### src/rtl/fifo_pkg.sv
// fifo_pkg: shared state type and width helpers for the FIFO burst-drain engine.
package fifo_pkg;

    typedef enum logic [0:0] {
        IDLE  = 1'b0,
        BURST = 1'b1
    } drain_state_e;

    // Width of a counter that must hold the value n itself (0..n).
    function automatic int unsigned count_width(input int unsigned n);
        return $clog2(n) + 1;
    endfunction

    // Unsigned minimum, evaluated at full integer width before the caller truncates.
    function automatic int unsigned min_count(input int unsigned a, input int unsigned b);
        return (a < b) ? a : b;
    endfunction

endpackage

### src/rtl/burst_timeout_timer.sv
// burst_timeout_timer: counts idle cycles while a partial burst is waiting in the
// FIFO and flags when the wait has lasted TIMEOUT_CYCLES cycles. Saturates at the
// hit value so the flag stays up until the drain engine starts a burst.
module burst_timeout_timer
    import fifo_pkg::*;
#(
    parameter int unsigned TIMEOUT_CYCLES = 64
) (
    input  logic clk,
    input  logic rstn,
    input  logic clear_i,
    input  logic run_i,
    output logic timeout_hit_o
);

    localparam int unsigned TW = count_width(TIMEOUT_CYCLES);
    localparam logic [TW-1:0] HIT_VAL = TW'(TIMEOUT_CYCLES - 1);

    logic [TW-1:0] timer_q;
    logic [TW-1:0] timer_d;

    // Next timer value: count up while running, hold at the hit value, otherwise restart.
    always_comb begin
        timer_d = '0;
        if (run_i) begin
            timer_d = (timer_q == HIT_VAL) ? timer_q : timer_q + TW'(1);
        end
    end

    // Timer register with synchronous reset and clear.
    always_ff @(posedge clk) begin
        if (!rstn || clear_i) begin
            timer_q <= '0;
        end else begin
            timer_q <= timer_d;
        end
    end

    assign timeout_hit_o = (timer_q == HIT_VAL);

endmodule

### src/rtl/fifo_burst_drain.sv
// fifo_burst_drain: drains a first-word-fall-through sync FIFO towards a
// valid/ready consumer in bursts of at most BURST_LEN beats.
// Optional idle timeout (forces a partial burst) is enabled by defining the
// macro FIFO_BURST_DRAIN_TIMEOUT_EN; without it partial bursts need flush.
//
// state | meaning
// IDLE  | no burst; watch fifo_count for a full burst, flush or timeout
// BURST | pass-through of len_q beats from FIFO to consumer
module fifo_burst_drain
    import fifo_pkg::*;
#(
    parameter int unsigned DATA_WIDTH     = 8,
    parameter int unsigned FIFO_DEPTH     = 256,
    parameter int unsigned BURST_LEN      = 16,
    parameter int unsigned TIMEOUT_CYCLES = 64
) (
    input  logic                         clk,
    input  logic                         rstn,
    input  logic [DATA_WIDTH-1:0]        fifo_data,
    input  logic                         fifo_valid,
    output logic                         fifo_ready,
    input  logic [$clog2(FIFO_DEPTH):0]  fifo_count,
    output logic [DATA_WIDTH-1:0]        out_data,
    output logic                         out_valid,
    input  logic                         out_ready,
    output logic                         out_last,
    output logic [$clog2(BURST_LEN):0]   out_len,
    input  logic                         flush,
    input  logic                         clear,
    output logic                         busy
);

    localparam int unsigned CNT_W = count_width(FIFO_DEPTH);
    localparam int unsigned LEN_W = count_width(BURST_LEN);
    localparam logic [CNT_W-1:0] FULL_CNT = CNT_W'(BURST_LEN);

    drain_state_e   state_q, state_d;
    logic [LEN_W-1:0] beat_cnt_q, beat_cnt_d;
    logic [LEN_W-1:0] len_q, len_d;

    logic             timeout_hit;
    logic             start_full;
    logic             start_part;
    logic             abort;
    logic [LEN_W-1:0] start_len;
    logic [LEN_W-1:0] last_idx;

    // A clear or reset cycle must not pop the FIFO or present a beat: the
    // registers are about to forget the burst, so any word taken now would be lost.
    assign abort      = clear | ~rstn;
    assign start_full = (fifo_count >= FULL_CNT);
    assign start_part = (flush | timeout_hit) & (fifo_count != '0);
    assign start_len  = LEN_W'(min_count(32'(fifo_count), BURST_LEN));
    assign last_idx   = len_q - LEN_W'(1);

`ifdef FIFO_BURST_DRAIN_TIMEOUT_EN
    logic timer_run;

    assign timer_run = (state_q == IDLE) && (fifo_count != '0) && (fifo_count < FULL_CNT);

    burst_timeout_timer #(
        .TIMEOUT_CYCLES (TIMEOUT_CYCLES)
    ) u_timeout (
        .clk           (clk),
        .rstn          (rstn),
        .clear_i       (clear),
        .run_i         (timer_run),
        .timeout_hit_o (timeout_hit)
    );
`else
    logic unused_timeout_cfg;

    assign unused_timeout_cfg = ^TIMEOUT_CYCLES;
    assign timeout_hit        = 1'b0;
`endif

    // Next-state, burst bookkeeping and the combinational pass-through datapath.
    always_comb begin
        state_d    = state_q;
        beat_cnt_d = beat_cnt_q;
        len_d      = len_q;
        out_data   = fifo_data;
        out_valid  = 1'b0;
        fifo_ready = 1'b0;
        out_last   = 1'b0;
        out_len    = '0;
        busy       = 1'b0;

        case (state_q)
            IDLE: begin
                if (start_full || start_part) begin
                    len_d      = start_len;
                    beat_cnt_d = '0;
                    state_d    = BURST;
                end
            end

            BURST: begin
                busy       = 1'b1;
                out_len    = len_q;
                out_valid  = fifo_valid & ~abort;
                fifo_ready = out_ready & ~abort;
                out_last   = out_valid & (beat_cnt_q == last_idx);
                if (out_valid && out_ready) begin
                    beat_cnt_d = beat_cnt_q + LEN_W'(1);
                    if (out_last) begin
                        state_d = IDLE;
                    end
                end
            end

            default: begin
                state_d = IDLE;
            end
        endcase
    end

    // State and burst registers; clear has the same effect as reset.
    always_ff @(posedge clk) begin
        if (!rstn || clear) begin
            state_q    <= IDLE;
            beat_cnt_q <= '0;
            len_q      <= '0;
        end else begin
            state_q    <= state_d;
            beat_cnt_q <= beat_cnt_d;
            len_q      <= len_d;
        end
    end

endmodule

### config.mk
export PLATFORM = ihp-sg13g2
export DESIGN_NAME = fifo_burst_drain
export DESIGN_NICKNAME = d
export VERILOG_FILES = /design/src/rtl/fifo_pkg.sv /design/src/rtl/burst_timeout_timer.sv /design/src/rtl/fifo_burst_drain.sv
export SDC_FILE = /design/constraint.sdc
export NUM_CORES = 1
export LEC_CHECK = 0
export ABC_AREA = 1
export BUFFER_PORTS_ARGS = -buffer_cell sg13g2_buf_2
export CAP_MARGIN = 20
export CORE_AREA = 18 18 81 84
export DETAILED_ROUTE_END_ITERATION = 10
export DIE_AREA = 0 0 99 102
export HOLD_SLACK_MARGIN = 0.02
export PLACE_DENSITY = 0.63
export SYNTH_ARGS = -nofsm -noshare
export SYNTH_HDL_FRONTEND = slang
export SYNTH_SLANG_ARGS = --single-unit
export TNS_END_PERCENT = 20
### constraint.sdc
create_clock -name clk -period 1.1 [get_ports clk]
set_input_delay 0.055 -clock clk [delete_from_list [all_inputs] [get_ports clk]]
set_output_delay 0.055 -clock clk [all_outputs]
set_load 0.1 [all_outputs]
== Word-level counts from Yosys, hierarchy flattened ==
Cells that the tools add are included.
Cells by class
  add/subtract/negate cells: 2
  magnitude comparators: 2
  equality and inequality tests: 3
  multiplexer cells: 13
  bitwise logic cells: 8
  reductions and logical operators: 7
Operator list (count)
  $mux W5: 4
  $pmux W5 S2: 1
  $ge A9 B5 Y1 const B: 1
  $lt A9 B5 Y1 const B: 1
  $reduce_bool A9 Y1: 1
  $mux W1: 7
  $add A5 B1 Y5 const B: 1
  $eq A5 B5 Y1: 1
  $sub A5 B1 Y5 const B: 1
  $and A1 B1 Y1: 4
  $reduce_and A2 Y1: 2
  $not A1 Y1: 3
  $logic_or A1 B1 Y1: 2
  $ne A2 B1 Y1 const B: 1
  $ne A2 B2 Y1 const B: 1
  $pmux W1 S2: 1
  $logic_and A1 B1 Y1: 1
  $logic_not A1 Y1: 1
  $or A1 B1 Y1: 1
Storage, ports and cells
  register bits after elaboration: 11
  logic and storage cells: 38

== Logic depth before layout (Yosys ltp) ==
Gate-level depths: netlist (run 1).
  word-level depth: 8
  mapped depth: 9
  gate-level depth less buffers: 9

== Worst setup path after synthesis (run 1) ==
No wires, ideal clock.
  kind: flip-flop to output port
  from: reg state_q
  to: out out_last
  arrival time: 2.451 ns
  required time: 1.045 ns
  path slack: -1.406 ns
  stages on the path, launching flop included: 5
  path buffers: 0
  cell sequence: dfrbpq_1 > nand2_2 > nor2_1 > inv_1 > nor3_1
On the way
  word-level cells in the longest chain between the ends: 1
Ends and longest elaborated chain
  from (decl): line fifo_burst_drain.sv:37  | drain_state_e state_q, state_d;
  from (signal assigned): line fifo_burst_drain.sv:125  | state_q <= state_d;
  $mux W1: line fifo_burst_drain.sv:89  | case (state_q)
  to (decl): line fifo_burst_drain.sv:26  | output logic out_last,
Every way passes these cells.

== Final worst setup path (run 1) ==
  from: reg len_q[1]
  to: out out_last
On the way
  word-level cells in the longest chain between the ends: 4
Ends and longest elaborated chain
  from (decl): line fifo_burst_drain.sv:39  | logic [LEN_W-1:0] len_q, len_d;
  from (signal assigned): line fifo_burst_drain.sv:127  | len_q <= len_d;
  $sub A5 B1 Y5: line fifo_burst_drain.sv:54  | assign last_idx = len_q - LEN_W'(1);
  $eq A5 B5 Y1: line fifo_burst_drain.sv:103  | out_last = out_valid & (beat_cnt_q == last_idx);
  $and A1 B1 Y1: line fifo_burst_drain.sv:103
  $mux W1: line fifo_burst_drain.sv:89
Every way passes these cells.

==> impl_metrics.json, run 1 <==
{
  "cpMostUsedCell": "nand2_2",
  "fin_crit_sh": 0.975,
  "fillers": 274,
  "cp-startpoint": "len_q[1]",
  "synth-seq-area-share": 0.371,
  "synth.mux.area_fraction": 0,
  "die_area_um2": 10100,
  "post-dp-hpwl_mm": 2.31,
  "num_vias": 765,
  "antennaDiodeCount": 0,
  "synth_xor_area_frac": 0.0300,
  "synth_comb_area_leader": "simple AND/OR/NAND/NOR gates",
  "cts_root_buf": "buf_2",
  "crit_fanout": 5,
  "drv_fanout": 0,
  "htreeDepth": 1,
  "synth_simple_gate_area_frac": 0.412,
  "synthCells": 126,
  "synth_top_area_frac": 0.371,
  "period_needed_ps": 1070,
  "cpPeakStageDelay_ps": 220,
  "cellLeakagePower_uw": 0.139,
  "grt_overflow": 0,
  "io_buffers": 23,
  "worstSetupStartpointType": "flip-flop",
  "yosysMostFrequentCell": "nand2_1",
  "finalNetCount": 188,
  "max_freq_ghz": 0.932,
  "antenna_found_initial": 0,
  "clock_sinks": 11,
  "taps": 0,
  "dr.pass1.iters": 4,
  "endpoint_kind": "output port",
  "cap_violations": 0,
  "die_height_um": 102,
  "layout-drive-gt1-share": 0.329,
  "first_global_vias": 804,
  "synth_ff_type": "dfrbpq_1",
  "finClkSkew_ps": 1.24,
  "die_x_um": 99,
  "powerDensity_nw_per_um2": 443,
  "slew_headroom": 0.912,
  "cpLargestDelayFamily": "simple AND/OR/NAND/NOR gates",
  "vdd.ir_drop.worst_v": 0.00435,
  "power_uw": 816,
  "outcome": "complete, no violations",
  "wire_per_inst_um": 17.3,
  "clock_latency_ps": 170,
  "worstPathRequired_ps": 1040,
  "grt_pass1_wl_mm": 4.59,
  "setup_viol_count_final": 0,
  "yosysWarningCount": 1,
  "tightest_slew_ps": 220,
  "wirelength_mm": 2.83,
  "hold_viol": 0,
  "yosys-top-cells-area": "dfrbpq_1, nand2_1, nor2_1, a21oi_1, inv_1",
  "crit_chain": "nor2_2, nand2_2, inv_2, nand2_2, nand3_1, nand2_2, nor3_2, buf_8",
  "core_region_area_um2": 4010,
  "start_util": 0.362,
  "maxSlewViolCount": 0,
  "crit_slowest_cell": "dfrbpq_2",
  "cts_hold_buffers": 0,
  "drt-vias-per-instance": 4.66,
  "gp_congestion": 0.462,
  "synth-seq-cells": 11,
  "syn_to_final_growth_pct": 26.7,
  "first_iter_violations": 23,
  "pin_count": 40,
  "r2r_start": "state_q",
  "max-clock-path-buffers": 2,
  "synth_compound_area_frac": 0.0749,
  "finalSetupTns_ps": 0,
  "track_usage": 0.0404,
  "crit_type": "reg -> out",
  "drc": 0,
  "ys_types": 16,
  "arrival_ps": 1020,
  "yosys-top-cells-count": "nand2_1, nor2_1, inv_1",
  "clk_pin_slew_ps": 70,
  "cts_buffers": 3,
  "rsz0062_at_grt": "yes",
  "grt_max_degree": 8,
  "synth_top_area_cell": "dfrbpq_1",
  "rows": 17,
  "syn-mean-instance-area_um2": 11.5,
  "hold_path_class": "in -> reg",
  "synth_area_um2": 1450,
  "worst-path-buf-inv": 2,
  "cts_tree": "built",
  "hold_start": "clear",
  "postRouteAntennaNets": 0
}
[per-stage QoR]
step                area (um2)  cells  worst slack (ps)  utilization  hold slack (ps)
global placement          1700    152               100        0.423              110
detailed placement        1700    152              50.1        0.423              110
CTS                       1770    158              3.43        0.441             66.2
global route              1840    164             -66.0        0.459             61.3
floorplan                 1540    136              -437            -              176
finish                    1840    164              27.1        0.459             70.5
[registers in the layout, summed over array words and instances, names as in the netlist]
name,count
state_q,1
len_q,5
beat_cnt_q,5
[final timing paths]
check / cells after the start / slack [ps] / endpoint
setup reg to reg: 7 / 120 / beat_cnt_q[4]
hold reg to reg: 2 / 320 / beat_cnt_q[2]
setup / recovery: 8 / 30 / out_last
hold / removal: 4 / 70 / beat_cnt_q[0]
[report_power, final]
group | internal [uW] | switching [uW]
clock | 57.4 | 87.9
combinational | 45.2 | 71.9
sequential | 548 | 5.49
[cells in the final DEF, fill, tap and decap left out, drive strengths merged]
cell    count
nor2       26
o21ai       1
nor3        6
inv        19
nor2b       4
a21oi      11
nand2b      4
nand3       2
tiehi      11
xnor2       3
nand2      31
dfrbpq     11
buf        35
[cell families (layout without fill, tap and decap cells)]
logic type      Yosys count  after routing
buf+inv                  26             54
other cells               1             11
simple gates             73             73
flops                    11             11
xor+xnor                  3              3
compound gates           12             12
[repair_timing]
action | 4_1_cts | 5_1_grt
setup buffers | 2 | 6
endpoints found under the hold margin | 0 | 0
pin swaps | 1 | 8
resized for setup | 6 | 10
setup endpoints to repair | 1 | 1
[layer usage]
metal / wire length, um / global-route usage
Metal2: 1800 / 0.115
Metal3: 1010 / 0.0528
Metal4: 24 / 0
Metal5: 0 / 0
[area by class of cell]
cell class                 count  area [um2]  share of cell area
clock buffer                   3        27.2              0.0148
clock inverter                 1        5.44             0.00296
inverter                      18        99.8              0.0542
multi-input combinational     88         791               0.430
sequential                    11         550               0.299
tie                           11        79.8              0.0433
timing repair buffer          32         288               0.157
[worst reg2reg max path, stage delays in order, from the launching register on]
cell	delay, ps
dfrbpq_2	230
buf_1	130
inv_1	70
nand2_2	90
nand2_2	120
nor2_2	120
nor2_1	50
nor2_1	50
(Power assumes the default switching activity.)
==> inputs of run 2 (changes only) <==
- clock period: 1.1 -> 1.3 ns (I/O delays scaled with it)
==> run 2 against run 1 <==
  * Via count increased by 2.1%
  * Power is 17% lower
  * Highest routed layer unchanged
  * Critical path depth unchanged
  * Clock skew grew 3.2 ps
  * Utilization down 2.4 points
  * Sequential share of layout area is 1.1 points higher
  * Clock power decreased by 14%
  * Final area shrank 5.1%
  * Global-route usage about the same
  * Die area did not move
==> impl_metrics.json, run 2 (same netlist as run 1, synthesis figures left out) <==
{
  "cts_root_buf": "buf_2",
  "dp_slack_ps": 274,
  "finClkSkew_ps": 4.49,
  "seq_area_um2": 541,
  "setup_viol_count_final": 0,
  "period_needed_ps": 1110,
  "max-clock-path-buffers": 2,
  "slew_headroom": 0.912,
  "cpPeakStageDelay_ps": 230,
  "multi_input_area_um2": 766,
  "cellLeakagePower_uw": 0.145,
  "drt-vias-per-instance": 5.01,
  "grt_pass1_wl_mm": 4.60,
  "top_regs": "beat_cnt_q x5, len_q x5, state_q x1",
  "grt_overflow": 0,
  "die_area_um2": 10100,
  "die_x_um": 99,
  "maxSlewViolCount": 0,
  "worst-path-buf-inv": 2,
  "arrival_ps": 1050,
  "worstSetupStartpointType": "flip-flop",
  "wire_per_inst_um": 17.8,
  "drc": 0,
  "max_freq_ghz": 0.900,
  "crit_slowest_cell": "dfrbpq_1",
  "mostFrequentLayoutCell": "nand2_1",
  "rows": 17,
  "powerDensity_nw_per_um2": 388,
  "antenna_found_initial": 0,
  "pin_count": 40,
  "postCtsSetupBuffers": 0,
  "crit_chain": "nor2_2, nand2_1, inv_1, nand2_1, nand3_1, nand2_1, nor3_2, buf_8",
  "htreeDepth": 1,
  "vdd.ir_drop.worst_v": 0.00274,
  "hold_path_class": "in -> reg",
  "finalNetCount": 180,
  "layout_common_cells": "nand2_1, buf_2, nor2_1",
  "cts_buffers": 3,
  "dr.pass1.iters": 4,
  "clk_pin_slew_ps": 70,
  "antennaDiodeCount": 0,
  "hold_viol": 0,
  "fin_crit_sh": 0.855,
  "fin_util": 0.436,
  "io_buffers": 23,
  "layout-drive-gt1-share": 0.263,
  "die_height_um": 102,
  "track_usage": 0.0407,
  "endpoint_kind": "output port",
  "first_iter_violations": 37,
  "power_uw": 678,
  "postRouteAntennaNets": 0,
  "gp_congestion": 0.462,
  "finalSetupTns_ps": 0,
  "num_vias": 781,
  "core_region_area_um2": 4010,
  "rsz0062_at_grt": "no",
  "post-dp-hpwl_mm": 2.35,
  "clock_sinks": 11,
  "cpMostUsedCell": "nand2_1",
  "hold_slack_ps": 84.3,
  "first_global_vias": 824,
  "wirelength_mm": 2.78,
  "tightest_slew_ps": 222,
  "cts_tree": "built",
  "cpLargestDelayFamily": "simple AND/OR/NAND/NOR gates",
  "setup_slack_ps": 189,
  "fillers": 276,
  "taps": 0,
  "grt_max_degree": 8,
  "start_util": 0.362,
  "cap_violations": 0,
  "syn_to_final_growth_pct": 20.2,
  "crit_fanout": 5,
  "worstPathRequired_ps": 1240,
  "crit_type": "reg -> out",
  "clock_latency_ps": 170,
  "drv_fanout": 0,
  "outcome": "complete, no violations"
}
==> run 2: changes by cell type in the layout (fill, tap and decap cells not counted), sizes merged <==
cell,before,now
buf,35,27
==> run 2: final timing paths <==
check,cells after the start,slack [ps],from,end
setup / recovery,8,190,len_q[1],out_last
hold / removal,4,80,clear,beat_cnt_q[0]
setup reg to reg,7,350,state_q,beat_cnt_q[1]
hold reg to reg,2,320,beat_cnt_q[3],beat_cnt_q[3]
==> run 2: tightest hold or removal path, stage by stage <==
cell	delay [ps]
buf_2	60
nor2b_2	40
nand2_1	40
a21oi_1	30
==> run 2: power by group <==
| part | switching, uW | internal (uW) | total [uW] |
|---|---|---|---|
| Combinational | 54.8 | 32.8 | 87.6 |
| Sequential | 5.50 | 461 | 467 |
| Clock | 74.8 | 48.6 | 124 |
| Total | 135 | 543 | 678 |
==> run 2: metal layers <==
layer	wire [um]	global-route usage	up-vias
Metal1	-	-	433
Metal4	75	0	0
Metal3	1040	0.0561	14
Metal5	0	0	-
Metal2	1660	0.112	334
==> run 2: repair_timing <==
item / CTS / global route
hold buffers: 0 / 0
endpoints found under the hold margin: 0 / 0
resized for setup: 0 / 3
endpoints found under the setup margin: 0 / 1
==> run 2: final cells by class <==
type / count / share of cell area
inverter: 18 / 0.0561
clock inverter: 1 / 0.00312
sequential: 11 / 0.309
clock buffer: 3 / 0.0156
timing repair buffer: 24 / 0.132
tie: 11 / 0.0457
multi-input combinational: 88 / 0.438
==> run 2: stage by stage <==
| step | cells | area (um2) |
|---|---|---|
| 2_1_floorplan | 136 | 1540 |
| 3_3_place_gp | 152 | 1700 |
| 3_5_place_dp | 152 | 1700 |
| 4_1_cts | 156 | 1730 |
| 5_1_grt | 156 | 1750 |
| 6_report | 156 | 1750 |
